<file path="src/rtl/vga_timing_pkg.sv">
// 640x480@60 VGA timing constants and the receiver lock-state type.
// Shared by the VGA controller and the loopback frame receiver.
package vga_timing_pkg;

    localparam int H_ACTIVE = 640;
    localparam int H_FP     = 16;
    localparam int H_SYNC   = 96;
    localparam int H_BP     = 48;
    localparam int V_ACTIVE = 480;
    localparam int V_FP     = 10;
    localparam int V_SYNC   = 2;
    localparam int V_BP     = 33;

    localparam int H_TOTAL  = H_ACTIVE + H_FP + H_SYNC + H_BP;
    localparam int V_TOTAL  = V_ACTIVE + V_FP + V_SYNC + V_BP;
    localparam int HS_START = H_ACTIVE + H_FP;
    localparam int VS_START = V_ACTIVE + V_FP;

    typedef enum logic [1:0] {
        ST_UNLOCKED,
        ST_H_SEEN,
        ST_ACQUIRE,
        ST_LOCKED
    } lock_state_e;

endpackage

</file>
<file path="src/rtl/vga_sync_edge.sv">
// Two-flop sampler for an active-low sync pin with a falling-edge pulse.
// Both flops preset high so leaving reset never looks like a sync edge.
module vga_sync_edge (
    input  logic VGA_clk,
    input  logic reset,
    input  logic sync_pin,
    output logic fall
);

    logic s1;
    logic s2;

    always_ff @(posedge VGA_clk) begin
        if (reset) begin
            s1 <= 1'b1;
            s2 <= 1'b1;
        end else begin
            s1 <= sync_pin;
            s2 <= s1;
        end
    end

    assign fall = ~s1 & s2;

endmodule

</file>
<file path="src/rtl/vga_frame_receiver.sv">
// Loopback sink for the VGA pins: recovers pixel position, locks to the
// frame timing and reports per-frame lit-pixel counts and timing errors.
//
// state       | meaning
// UNLOCKED    | waiting for any hsync edge
// H_SEEN      | line timing followed, waiting for first frame boundary
// ACQUIRE     | counting clean frames toward lock
// LOCKED      | timing trusted, statistics accumulating
module vga_frame_receiver #(
    parameter int H_ACTIVE    = vga_timing_pkg::H_ACTIVE,
    parameter int H_FP        = vga_timing_pkg::H_FP,
    parameter int H_SYNC      = vga_timing_pkg::H_SYNC,
    parameter int H_BP        = vga_timing_pkg::H_BP,
    parameter int V_ACTIVE    = vga_timing_pkg::V_ACTIVE,
    parameter int V_FP        = vga_timing_pkg::V_FP,
    parameter int V_SYNC      = vga_timing_pkg::V_SYNC,
    parameter int V_BP        = vga_timing_pkg::V_BP,
    parameter int LOCK_FRAMES = 2,
    parameter int CNT_W       = 19
) (
    input  logic             VGA_clk,
    input  logic             reset,
    input  logic             VGA_hSync,
    input  logic             VGA_vSync,
    input  logic             blank_n,
    input  logic [7:0]       VGA_R,
    input  logic [7:0]       VGA_G,
    input  logic [7:0]       VGA_B,
    output logic [9:0]       rx_x,
    output logic [9:0]       rx_y,
    output logic             rx_active,
    output logic             locked,
    output logic             frame_done,
    output logic [CNT_W-1:0] r_count,
    output logic [CNT_W-1:0] g_count,
    output logic [CNT_W-1:0] b_count,
    output logic             blank_err,
    output logic [7:0]       err_count
);

    import vga_timing_pkg::*;

    localparam int              HT        = H_ACTIVE + H_FP + H_SYNC + H_BP;
    localparam int              VT        = V_ACTIVE + V_FP + V_SYNC + V_BP;
    localparam logic [9:0]      H_LAST    = 10'(HT - 1);
    localparam logic [9:0]      V_LAST    = 10'(VT - 1);
    localparam logic [9:0]      HS_AT     = 10'(H_ACTIVE + H_FP);
    localparam logic [9:0]      VS_AT     = 10'(V_ACTIVE + V_FP);
    localparam logic [9:0]      H_VIS     = 10'(H_ACTIVE);
    localparam logic [9:0]      V_VIS     = 10'(V_ACTIVE);
    localparam logic [7:0]      GOOD_LAST = 8'(LOCK_FRAMES - 1);

    logic h_fall;
    logic v_fall;

    vga_sync_edge u_hsync_edge (
        .VGA_clk  (VGA_clk),
        .reset    (reset),
        .sync_pin (VGA_hSync),
        .fall     (h_fall)
    );

    vga_sync_edge u_vsync_edge (
        .VGA_clk  (VGA_clk),
        .reset    (reset),
        .sync_pin (VGA_vSync),
        .fall     (v_fall)
    );

    // Only the colour MSBs matter for the lit/unlit decision.
    logic unused_colour_bits;
    assign unused_colour_bits = ^{VGA_R[6:0], VGA_G[6:0], VGA_B[6:0]};

    logic blank_s1, r_s1, g_s1, b_s1;
    logic [9:0] hcnt, vcnt;
    logic v_pend;
    lock_state_e state, state_nxt;
    logic [7:0] good, good_nxt;
    logic lose_lock;
    logic [CNT_W-1:0] r_acc, g_acc, b_acc;
    logic blank_acc;

    logic [9:0] fr_h, fr_v, cur_h, cur_v;
    logic h_wrap, boundary, h_err, v_err, in_area, blank_bad;

    // cur_h/cur_v label the sample currently held in the s1 flops.
    always_comb begin
        h_wrap    = (hcnt == H_LAST);
        fr_h      = h_wrap ? 10'd0 : hcnt + 10'd1;
        fr_v      = vcnt;
        if (h_wrap) begin
            fr_v = (vcnt == V_LAST) ? 10'd0 : vcnt + 10'd1;
        end
        boundary  = h_fall && (v_pend || v_fall);
        h_err     = h_fall ? (fr_h != HS_AT) : (fr_h == HS_AT);
        v_err     = boundary && (fr_v != VS_AT);
        cur_h     = h_fall ? HS_AT : fr_h;
        cur_v     = boundary ? VS_AT : fr_v;
        in_area   = (cur_h < H_VIS) && (cur_v < V_VIS);
        blank_bad = (blank_s1 != in_area);
    end

    always_comb begin
        state_nxt = state;
        good_nxt  = good;
        lose_lock = 1'b0;
        case (state)
            ST_UNLOCKED: begin
                if (h_fall) state_nxt = ST_H_SEEN;
            end
            ST_H_SEEN: begin
                if (h_err) begin
                    state_nxt = ST_UNLOCKED;
                end else if (boundary) begin
                    state_nxt = ST_ACQUIRE;
                    good_nxt  = 8'd0;
                end
            end
            ST_ACQUIRE: begin
                if (h_err || v_err) begin
                    state_nxt = ST_UNLOCKED;
                end else if (boundary) begin
                    if (good == GOOD_LAST) state_nxt = ST_LOCKED;
                    else                   good_nxt  = good + 8'd1;
                end
            end
            ST_LOCKED: begin
                if (h_err || v_err) begin
                    state_nxt = ST_UNLOCKED;
                    lose_lock = 1'b1;
                end
            end
            default: state_nxt = ST_UNLOCKED;
        endcase
    end

    always_ff @(posedge VGA_clk) begin
        if (reset) begin
            blank_s1   <= 1'b1;
            r_s1       <= 1'b1;
            g_s1       <= 1'b1;
            b_s1       <= 1'b1;
            hcnt       <= '0;
            vcnt       <= '0;
            v_pend     <= 1'b0;
            state      <= ST_UNLOCKED;
            good       <= '0;
            r_acc      <= '0;
            g_acc      <= '0;
            b_acc      <= '0;
            blank_acc  <= 1'b0;
            r_count    <= '0;
            g_count    <= '0;
            b_count    <= '0;
            blank_err  <= 1'b0;
            frame_done <= 1'b0;
            err_count  <= '0;
        end else begin
            blank_s1   <= blank_n;
            r_s1       <= VGA_R[7];
            g_s1       <= VGA_G[7];
            b_s1       <= VGA_B[7];
            hcnt       <= cur_h;
            vcnt       <= cur_v;
            state      <= state_nxt;
            good       <= good_nxt;
            frame_done <= 1'b0;
            if (boundary)    v_pend <= 1'b0;
            else if (v_fall) v_pend <= 1'b1;
            if (lose_lock && err_count != 8'hFF) err_count <= err_count + 8'd1;

            // A frame that loses lock is dropped; published counts stay put.
            if (state != ST_LOCKED || lose_lock) begin
                r_acc     <= '0;
                g_acc     <= '0;
                b_acc     <= '0;
                blank_acc <= 1'b0;
            end else if (boundary) begin
                r_count    <= r_acc;
                g_count    <= g_acc;
                b_count    <= b_acc;
                blank_err  <= blank_acc;
                frame_done <= 1'b1;
                r_acc      <= CNT_W'(in_area & r_s1);
                g_acc      <= CNT_W'(in_area & g_s1);
                b_acc      <= CNT_W'(in_area & b_s1);
                blank_acc  <= blank_bad;
            end else begin
                r_acc     <= r_acc + CNT_W'(in_area & r_s1);
                g_acc     <= g_acc + CNT_W'(in_area & g_s1);
                b_acc     <= b_acc + CNT_W'(in_area & b_s1);
                blank_acc <= blank_acc | blank_bad;
            end
        end
    end

    assign rx_x      = hcnt;
    assign rx_y      = vcnt;
    assign locked    = (state == ST_LOCKED);
    assign rx_active = locked && (hcnt < H_VIS) && (vcnt < V_VIS);

endmodule
</file>
<file path="config.mk">
export PLATFORM = asap7
export DESIGN_NAME = vga_frame_receiver
export DESIGN_NICKNAME = d
export VERILOG_FILES = /design/src/rtl/vga_timing_pkg.sv /design/src/rtl/vga_sync_edge.sv /design/src/rtl/vga_frame_receiver.sv
export SDC_FILE = /design/constraint.sdc
export NUM_CORES = 1
export LEC_CHECK = 0
export BUFFER_PORTS_ARGS = -buffer_cell BUFx4_ASAP7_75t_R
export CAP_MARGIN = 20
export CORE_ASPECT_RATIO = 0.9
export CORE_MARGIN = 1.5
export CORE_UTILIZATION = 36
export CORNER = BC
export DETAILED_ROUTE_END_ITERATION = 8
export GPL_TIMING_DRIVEN = 0
export PLACE_DENSITY = 0.68
export SYNTH_ARGS = -nofsm -noshare
export SYNTH_HDL_FRONTEND = slang
export SYNTH_SLANG_ARGS = --single-unit
</file>
<file path="constraint.sdc">
# times in ps, capacitances in fF
create_clock -name VGA_clk -period 381 [get_ports VGA_clk]
set_input_delay 57.15 -clock VGA_clk [delete_from_list [all_inputs] [get_ports VGA_clk]]
set_output_delay 57.15 -clock VGA_clk [all_outputs]
set_load 2 [all_outputs]
</file>
; ---- Yosys cells after proc, flatten, opt, wreduce, memory -nomap -nowiden
; Cells that the tools add are included.
[op_classes]
addsub = 7
n_eq_ne = 22
n_reduce_logical = 16
order_cmp = 4
mux = 27
n_bitwise = 9
[ops]
columns = op, n
row1 = 19-bit by 1-bit adder with 19-bit output, 3
row2 = 19-bit two-way mux, 3
row3 = 10-bit two-way mux, 5
row4 = 8-bit two-way mux, 5
row5 = 10-bit == test (second input constant), 3
row6 = 10-bit by 1-bit adder with 10-bit output (second input constant), 2
row7 = 10-bit < comparator (second input constant), 2
row8 = 10-bit by 9-bit < comparator with 1-bit output (second input constant), 2
row9 = 8-bit by 1-bit adder with 8-bit output (second input constant), 2
row10 = 8-bit one-hot mux with 2 select lines, 1
row11 = 2-bit two-way mux, 7
row12 = 2-bit inequality test (second input constant), 7
row13 = 10-bit inequality test (second input constant), 1
row14 = 10-bit by 9-bit inequality test with 1-bit output (second input constant), 1
row15 = 3-bit inequality test (second input constant), 3
row16 = 8-bit by 1-bit == test with 1-bit output (second input constant), 1
row17 = 8-bit inequality test (second input constant), 1
row18 = 2-bit one-hot mux with 4 select lines, 1
row19 = 1-bit logical AND, 6
row20 = 6-bit AND reduction, 1
row21 = 1-bit bitwise AND, 5
row22 = 1-bit two-way mux, 5
row23 = 5-bit AND reduction, 1
row24 = 2-bit == test (second input constant), 2
row25 = 10 further kinds, 15
[word_totals]
ff_bits = 164

; ---- Longest topological paths before layout
; Gate-level depths: netlist of the first run.
[logic_depth]
word_depth = 11
ltp_mapped = 11
mapped_depth_nobuf = 8

; ---- Cells and area by module
; Synthesis of the first run repeated with hierarchy kept, for this count alone.
[unflattened]
hier_cells = 844
hier_area_um2 = 111.712
[modules_own_cells]
columns = mod, n_inst, seq_area_each_um2, area_each_um2, cells_each
row1 = vga_frame_receiver, 1, 46.656, 109.408, 830
row2 = vga_sync_edge, 2, 0.583, 1.152, 7

; ---- Worst setup path after synthesis of the first run
; OpenSTA, ideal clock, no wires.
[synth_timing]
path_kind = register to register
from = register vcnt[0], in the netlist rx_y[0]
to = register b_count[11]
synth_period_minus_slack_ps = 327.4
required_ps = 365.8
path_buffers = 3
stages_incl_launch_ff = 12
t_arrival_ps = 312.2
setup_slack_ps = 53.6
path_cell_list = DFFHQNx1 -> BUFx4f -> OR4x1 -> OR5x1 -> OA21x2 -> OR3x1 -> OR5x1 -> OR4x1 -> BUFx4f -> BUFx3 -> NAND2x1 -> OA211x2
[synth_between]
elab_chain_cells = 11
word_cells_on_any_way = 12
classes_between = add/sub: 1 / eq/ne: 2 / mux: 4 / bitwise: 1 / reduce/logical: 4
[synth_lines]
columns = element, line
row1 = from (decl), vga_frame_receiver.sv:75  ; logic [9:0] hcnt, vcnt;
row2 = from (signal assigned), vga_frame_receiver.sv:164  ; vcnt <= cur_v;
row3 = 10-bit by 1-bit adder with 10-bit output / 10-bit == test (equally long branches), vga_frame_receiver.sv:92  ; fr_v = (vcnt == V_LAST) ? 10'd0 : vcnt + 10'd1;
row4 = 10-bit two-way mux, vga_frame_receiver.sv:92
row5 = 10-bit two-way mux *, vga_frame_receiver.sv:91  ; if (h_wrap) begin
row6 = 10-bit by 9-bit inequality test with 1-bit output *, vga_frame_receiver.sv:96  ; v_err = boundary && (fr_v != VS_AT);
row7 = 1-bit logical AND *, vga_frame_receiver.sv:96
row8 = 1-bit logical OR *, vga_frame_receiver.sv:128  ; if (h_err || v_err) begin
row9 = 1-bit two-way mux *, vga_frame_receiver.sv:128
row10 = 1-bit two-way mux *, vga_frame_receiver.sv:107  ; case (state)
row11 = 1-bit logical OR *, vga_frame_receiver.sv:173  ; if (state != ST_LOCKED || lose_lock) begin
row12 = 1-bit inverter (no line) *, -
row13 = 2-bit AND reduction (no line) *, -
row14 = to (signal assigned), vga_frame_receiver.sv:154  ; b_count <= '0;
row15 = to (signal assigned), vga_frame_receiver.sv:181  ; b_count <= b_acc;
row16 = to (decl), vga_frame_receiver.sv:36  ; output logic [CNT_W-1:0] b_count,
; Mark *: on every way between the ends. The rest lies on a longest branch, timed or not.
; A chain may end at the register's enable or synchronous reset.

; ---- Worst setup path in the final report of the first run
[layout_timing]
from = register vcnt[0], in the netlist rx_y[0]
to = register b_count[15]
; The elaborated chain is that of the path after synthesis.

==> metrics, run 1 <==
status=finished, final reports clean; Unique masters post-synth=33; grt ovf=0; fmax=roughly 2.8 GHz; drt wl/cell=2.005 um; reg2reg end=b_count[15]; Initial Utilization=36.64%; ys async rst share=0%; Final Cycle Share=about 94%; Clk pin slew, worst setup/hold paths=between 15 and 20 ps; Final HPWL DP=1.767 mm; die area=around 440 um^2; Critical Path RT=between 400 and 500 ps; Main synth FF type=DFFHQNx1; Synth top cells by count=175 x INVx1, 164 x DFFHQNx1, 80 x NAND2x1; switching part of the total=between 20 and 30%; Synth Register Bits=around 160; Max FO, Critical Path=10; fin nets=around 1,100; DR iter-0 viols=about 150; DRC=0; RSZ-0062 raised after global routing=false; Core ar.=315.5 um^2; Slew Viols, Final=0; Max Root-Sink Buffers=2; CP endpoint kind=register; Hold Crit Start=VGA_vSync; hold depth=2; # IOs=approximately 120; Vias=roughly 8,100; critical path type=reg -> reg; slew at the pin with the worst max-slew slack=roughly 69 ps; Reg2Reg Setup Slack=22 ps; Via density=between 6 and 7; First-pass DRT Iterations=3; placer congestion estimate=between 0.5 and 0.6; reg2reg path depth=11; Final Setup Violations=0; GRT Util Overall=between 6 and 7%; pwr dens=10,210 nW/um^2; diode count=0; WHS Endpoint=u_vsync_edge.s1; largest net degree at the start of global routing=20; synthesized area=around 120 um^2; antenna viol nets, final=0; Synth Warn #=1; post-synthesis sequential area ratio=slightly above 40%; root buffer cell=BUFx4; sequential power share=between 40% and 50%; Worst-Skew Late Latency=approximately 67 ps; clock sinks=roughly 160; area delta synth->final=17.76%; Die Y-Extent=about 20 um; first-pass GRT wire length=about 3.7 mm; Gate power share=between 4 and 5%; count leader, synth=INVx1; worst vdd ir=between 4 and 5 mV; R2R Path Start=rx_y[0]; vias in the first global route=about 7,500; Area contributors post-synth=DFFHQNx1 41%, OA211x2 7.1%, INVx1 6.6%, NAND2x1 6.1%, XNOR2x2 5.3%; die width=21.89 um; hold_buf cts=0; setup bufs post-CTS=0; Post-Syn Instances=between 900 and 1,000; Syn Nets=between 900 and 1,000; Yosys top cell area share=41.37%; min Tclk post-route=between 300 and 400 ps; Int Pwr=between 1 and 1.5 mW; ratio of cells with drive above 1 in the final layout=36.10%; startpoint types=register; Sw Pwr=approximately 380 uW; IO Port Bufs=96; FP Rows=62; final hold violation count=0; post-synth top area cell=DFFHQNx1; H-tree depth=4; worst hold-check path type=in -> reg; clock power share=a little under half; TritonCTS clock tree=built; Rel. slew slack=78.32%; CTS resizes=0; total CTS buffers=17; final setup skew=roughly 8.4 ps; LEAKAGE=just over 90 nW; MaxCap Viol Count=0; final WL=around 2.4 mm; setup TNS=0 ps; crit path DAT=413 ps; syn avg cell area=about 0.13 um^2; total power=between 1 and 1.5 mW
[cells in the final DEF, fill, tap and decap left out, types with 31 or more instances in the layout]
master and count:
INVx1 175, DFFHQNx1 164, BUFx4 97, NAND2x1 80, OA211x2 70, AND2x2 52, AND3x1 48, XNOR2x2 38
NOR2x1 35, OR3x1 31
[cells by family after synthesis]
family | Yosys count | synth area share (%)
AOI/OAI and AO/OA | 159 | 15.65
DFF | 164 | 41.37
and+or+nand+nor | 340 | 27.47
adders and majority gates | 1 | 0.1135
xor gates and xnor gates | 40 | 5.549
buffers and inverters | 218 | 9.850
[power groups by stage]
stage	Sequential (mW)	Clock (mW)	Combinational, mW
4_1_cts	0.660	0.668	0.0685
3_5_place_dp	0.683	0	0.0683
5_1_grt	0.659	0.691	0.0712
3_3_place_gp	0.683	0	0.0680
6_report	0.660	0.661	0.0682
2_1_floorplan	0.682	0	0.0525
[worst max-delay path: stages, from the launching register on]
cell	delay, ps
DFFHQNx1	37
BUFx4f	19
OR4x1	36
OR5x1	50
OA21x2	25
OR3x1	23
OR5x1	39
OR4x1	31
BUFx4f	19
BUFx3	26
NAND2x1	11
OA211x2	20
[worst max-delay path by stage]
| stage | startpoint | end | cells after the start |
|---|---|---|---|
| final | rx_y[0] | b_count[15] | 11 |
| after global routing | rx_y[0] | b_count[14] | 11 |
| after CTS | rx_y[0] | g_count[0] | 11 |
| after detailed placement | rx_y[0] | b_count[15] | 11 |
| after global placement | rx_y[0] | b_count[15] | 11 |
| after floorplan | rx_y[0] | b_count[11] | 11 |
[metrics by stage]
stage | cell area [um^2] | hold slack [ps] | worst slack, ps | cells | util [%]
6_report | 136.1 | 9.226 | 22.31 | 1174 | 43.15
5_1_grt | 136.1 | 6.461 | 11.98 | 1174 | 43.15
4_1_cts | 136.1 | 9.688 | 25.93 | 1174 | 43.15
3_5_place_dp | 129.0 | 34.16 | 23.34 | 1142 | 40.90
3_3_place_gp | 129.0 | 33.70 | 23.49 | 1142 | 40.90
2_1_floorplan | 115.6 | 33.18 | 53.62 | 922 | -
[registers in the layout, indices dropped and copies added (netlist names), 2 cells and up]
| name | flops |
|---|---|
| b_acc | 19 |
| b_count | 19 |
| err_count | 8 |
| g_acc | 19 |
| g_count | 19 |
| good | 8 |
| r_acc | 19 |
| r_count | 19 |
| rx_x | 10 |
| rx_y | 10 |
| state | 2 |
[layer usage]
metal,vias up,routed length [um],GRT usage [%]
M5,0,54,1.421
M1,3271,-,-
M3,363,1088,12.36
M7,-,0,0
M6,0,0,0
M4,73,172,2.034
M2,4351,1039,15.81
[cell type report]
cell class                 count  area, um^2
clock buffer                  18       3.805
timing repair buffer          96       9.798
sequential                   164       47.82
tap                          124       3.616
inverter                     175       7.655
multi-input combinational    540       56.40
buffer                        43       3.732
clock inverter                14       3.310
fill                        1588       179.3
Power figures use the tool's default switching activity.
==> run 2: changes to the inputs <==
--- a/config.mk
+++ b/config.mk
@@ -13,7 +13,7 @@
 export CORNER = BC
 export DETAILED_ROUTE_END_ITERATION = 8
 export GPL_TIMING_DRIVEN = 0
-export PLACE_DENSITY = 0.68
+export PLACE_DENSITY = 0.7
 export SYNTH_ARGS = -nofsm -noshare
 export SYNTH_HDL_FRONTEND = slang
 export SYNTH_SLANG_ARGS = --single-unit
==> constraint.sdc (replaced) <==
# times in ps, capacitances in fF
create_clock -name VGA_clk -period 300 [get_ports VGA_clk]
set_input_delay 45 -clock VGA_clk [delete_from_list [all_inputs] [get_ports VGA_clk]]
set_output_delay 45 -clock VGA_clk [all_outputs]
set_load 2 [all_outputs]
==> metrics, run 2 (synthesis results as in run 1) <==
status=finished, violations left (was finished, final reports clean); failing checks=negative setup slack; startpoint types=register (unchanged); min Tclk post-route=316.1 ps (was 358.7 ps); dpl cell area=131.2 um^2 (was 129.0 um^2); reg2reg end=r_acc[4] (was b_count[15]); final setup margin=-16.09 ps (was 22.31 ps); pwr dens=12,250 nW/um^2 (was 10,210 nW/um^2); fmax=3.164 GHz (was 2.788 GHz); worst hold slack=10.16 ps (was 9.226 ps); grt ovf=0 (unchanged); DR iter-0 viols=200 (was 147); GRT Util Overall=6.680% (was 6.481%); Final Setup Violations=105 (was 0); Placement Setup Slack=-48.09 ps (was 23.34 ps); CP endpoint kind=register (unchanged); Max Root-Sink Buffers=2 (unchanged); Slew Viols, Final=0 (unchanged); commonest non-fill, non-tap cell in the layout=INVx1 (unchanged); Placed Cells=1,142 (unchanged); worst hold-check path type=in -> reg (unchanged); vias in the first global route=7,617 (was 7,481); final instance area=144.1 um^2 (was 136.1 um^2); TritonCTS clock tree=built (unchanged); First-pass DRT Iterations=4 (was 3); first-pass GRT wire length=3.824 mm (was 3.740 mm); largest net degree at the start of global routing=18 (was 20); antenna viol nets, final=0 (unchanged); GRT M3 Usage=12.89% (was 12.36%); slew at the pin with the worst max-slew slack=72.75 ps (was 69.37 ps); IO Port Bufs=96 (unchanged); placer congestion estimate=0.5433 (was 0.5460); Final HPWL DP=1.759 mm (was 1.767 mm); total CTS buffers=17 (unchanged); Rel. slew slack=77.27% (was 78.32%); most frequent cells in the layout=174 x INVx1, 159 x DFFHQNx1, 97 x BUFx4 (was 175 x INVx1, 164 x DFFHQNx1, 97 x BUFx4); root buffer cell=BUFx4 (unchanged); ratio of cells with drive above 1 in the final layout=41.28% (was 36.10%); GRT M4 Usage=2.307% (was 2.034%); critical path type=reg -> reg (unchanged); Reg2Reg Setup Slack=-16 ps (was 22 ps); reg2reg path depth=12 (was 11); grt peak-use layer=M2 (unchanged); WHS Endpoint=u_hsync_edge.s1 (was u_vsync_edge.s1); Hold Crit Start=VGA_hSync (was VGA_vSync); Die Y-Extent=20 um (unchanged); DRC=0 (unchanged); # IOs=118 (unchanged); worst vdd ir=5.661 mV (was 4.255 mV); die width=21.89 um (unchanged); fin nets=1,111 (was 1,066); area delta synth->final=24.67% (was 17.76%); clock sinks=164 (unchanged); LEAKAGE=105.9 nW (was 92.20 nW); hold depth=3 (was 2); final setup skew=5.240 ps (was 8.444 ps); Max FO, Critical Path=6 (was 10); final hold violation count=0 (unchanged); Initial Utilization=36.64% (unchanged); fill count=1,557 (was 1,588); diode count=0 (unchanged); Final Cycle Share=105.4% (was 94.14%); R2R Path Start=rx_y[0] (unchanged); Clk pin slew, worst setup/hold paths=14 ps (was 16 ps); crit path DAT=372 ps (was 413 ps); Util after Layout=45.68% (was 43.15%); FP Rows=62 (unchanged); Via density=6.837 (was 6.864); Worst-Skew Late Latency=65 ps (was 67 ps); post-route non-filler standard cell count=1,219 (was 1,174); RSZ-0062 raised after global routing=true (was false); Critical Path RT=356 ps (was 435 ps); Core ar.=315.5 um^2 (unchanged); die area=437.8 um^2 (unchanged); MaxCap Viol Count=0 (unchanged); Vias=8,334 (was 8,058); H-tree depth=4 (unchanged); M2 usage=15.80% (was 15.81%); drt wl/cell=1.998 um (was 2.005 um); final WL=2.436 mm (was 2.354 mm)
## run 2: changes by cell type in the layout (fill, tap and decap cells not counted), sizes merged
cell and delta:
BUF +46, CKINVDC -2, OA21 +1
## run 2: layout make-up
class                           count  area (um^2)  share of cell area [%]
Clock buffer                       20        4.155                   2.883
Timing Repair Buffer              141        14.70                   10.20
Inverter                          175        7.757                   5.382
Tap cell                          124        3.616                   2.509
Sequential cell                   164        47.90                   33.23
Buffer                             42        5.147                   3.571
Multi-Input combinational cell    541        58.35                   40.49
Clock inverter                     12        2.508                   1.740
## run 2: stage by stage
stage / setup TNS, ps / power [mW]
global placement: -3684 / 0.9583
detailed placement: -3725 / 0.9588
finish: -1064 / 1.765
CTS: -837.9 / 1.770
global route: -1831 / 1.801
floorplan: -1174 / 0.9376
## run 2: repair_timing
action | in CTS | in global routing
resized for setup | 45 | 9
setup endpoints to repair | 128 | 128
setup buffers | 31 | 5
endpoints found under the hold margin | 4 | 2
pin swaps | 48 | 11
cloned | 4 | 1
hold buffers | 4 | 2
## run 2: how the worst max path moves through the flow
stage               startpoint          end  slack [ps]
global route           rx_x[0]  b_count[16]         -21
floorplan              rx_y[0]  b_count[11]         -20
CTS                    rx_y[0]     r_acc[4]         -11
detailed placement     rx_y[0]  b_count[16]         -48
finish                 rx_y[0]     r_acc[4]         -16
global placement       rx_y[0]   g_count[0]         -48
## run 2: per-layer routing
layer,routed length (um),vias to the layer above,part of all wire (%)
M7,0,-,0
M2,1022,4456,42
M4,204,77,8.4
M5,55,0,2.3
M6,0,0,0
M3,1154,440,47
M1,-,3361,-
## run 2: worst max-delay path, cell delays in order (launching register included)
cell and delay, ps:
DFFHQNx1 38, BUFx6f 16, OR4x1 29, OR5x1 37, BUFx3 19, OA31x2 19
OR4x1 26, OA211x2 32, BUFx6f 18, BUFx12f 17, AND3x4 17, XNOR2x2 21
AND2x2 14
## run 2: where the power goes
part           internal [mW]  total [mW]  switching (mW)
clock network          0.430       0.819           0.389
registers              0.832       0.838         0.00575
logic                 0.0543       0.109          0.0546
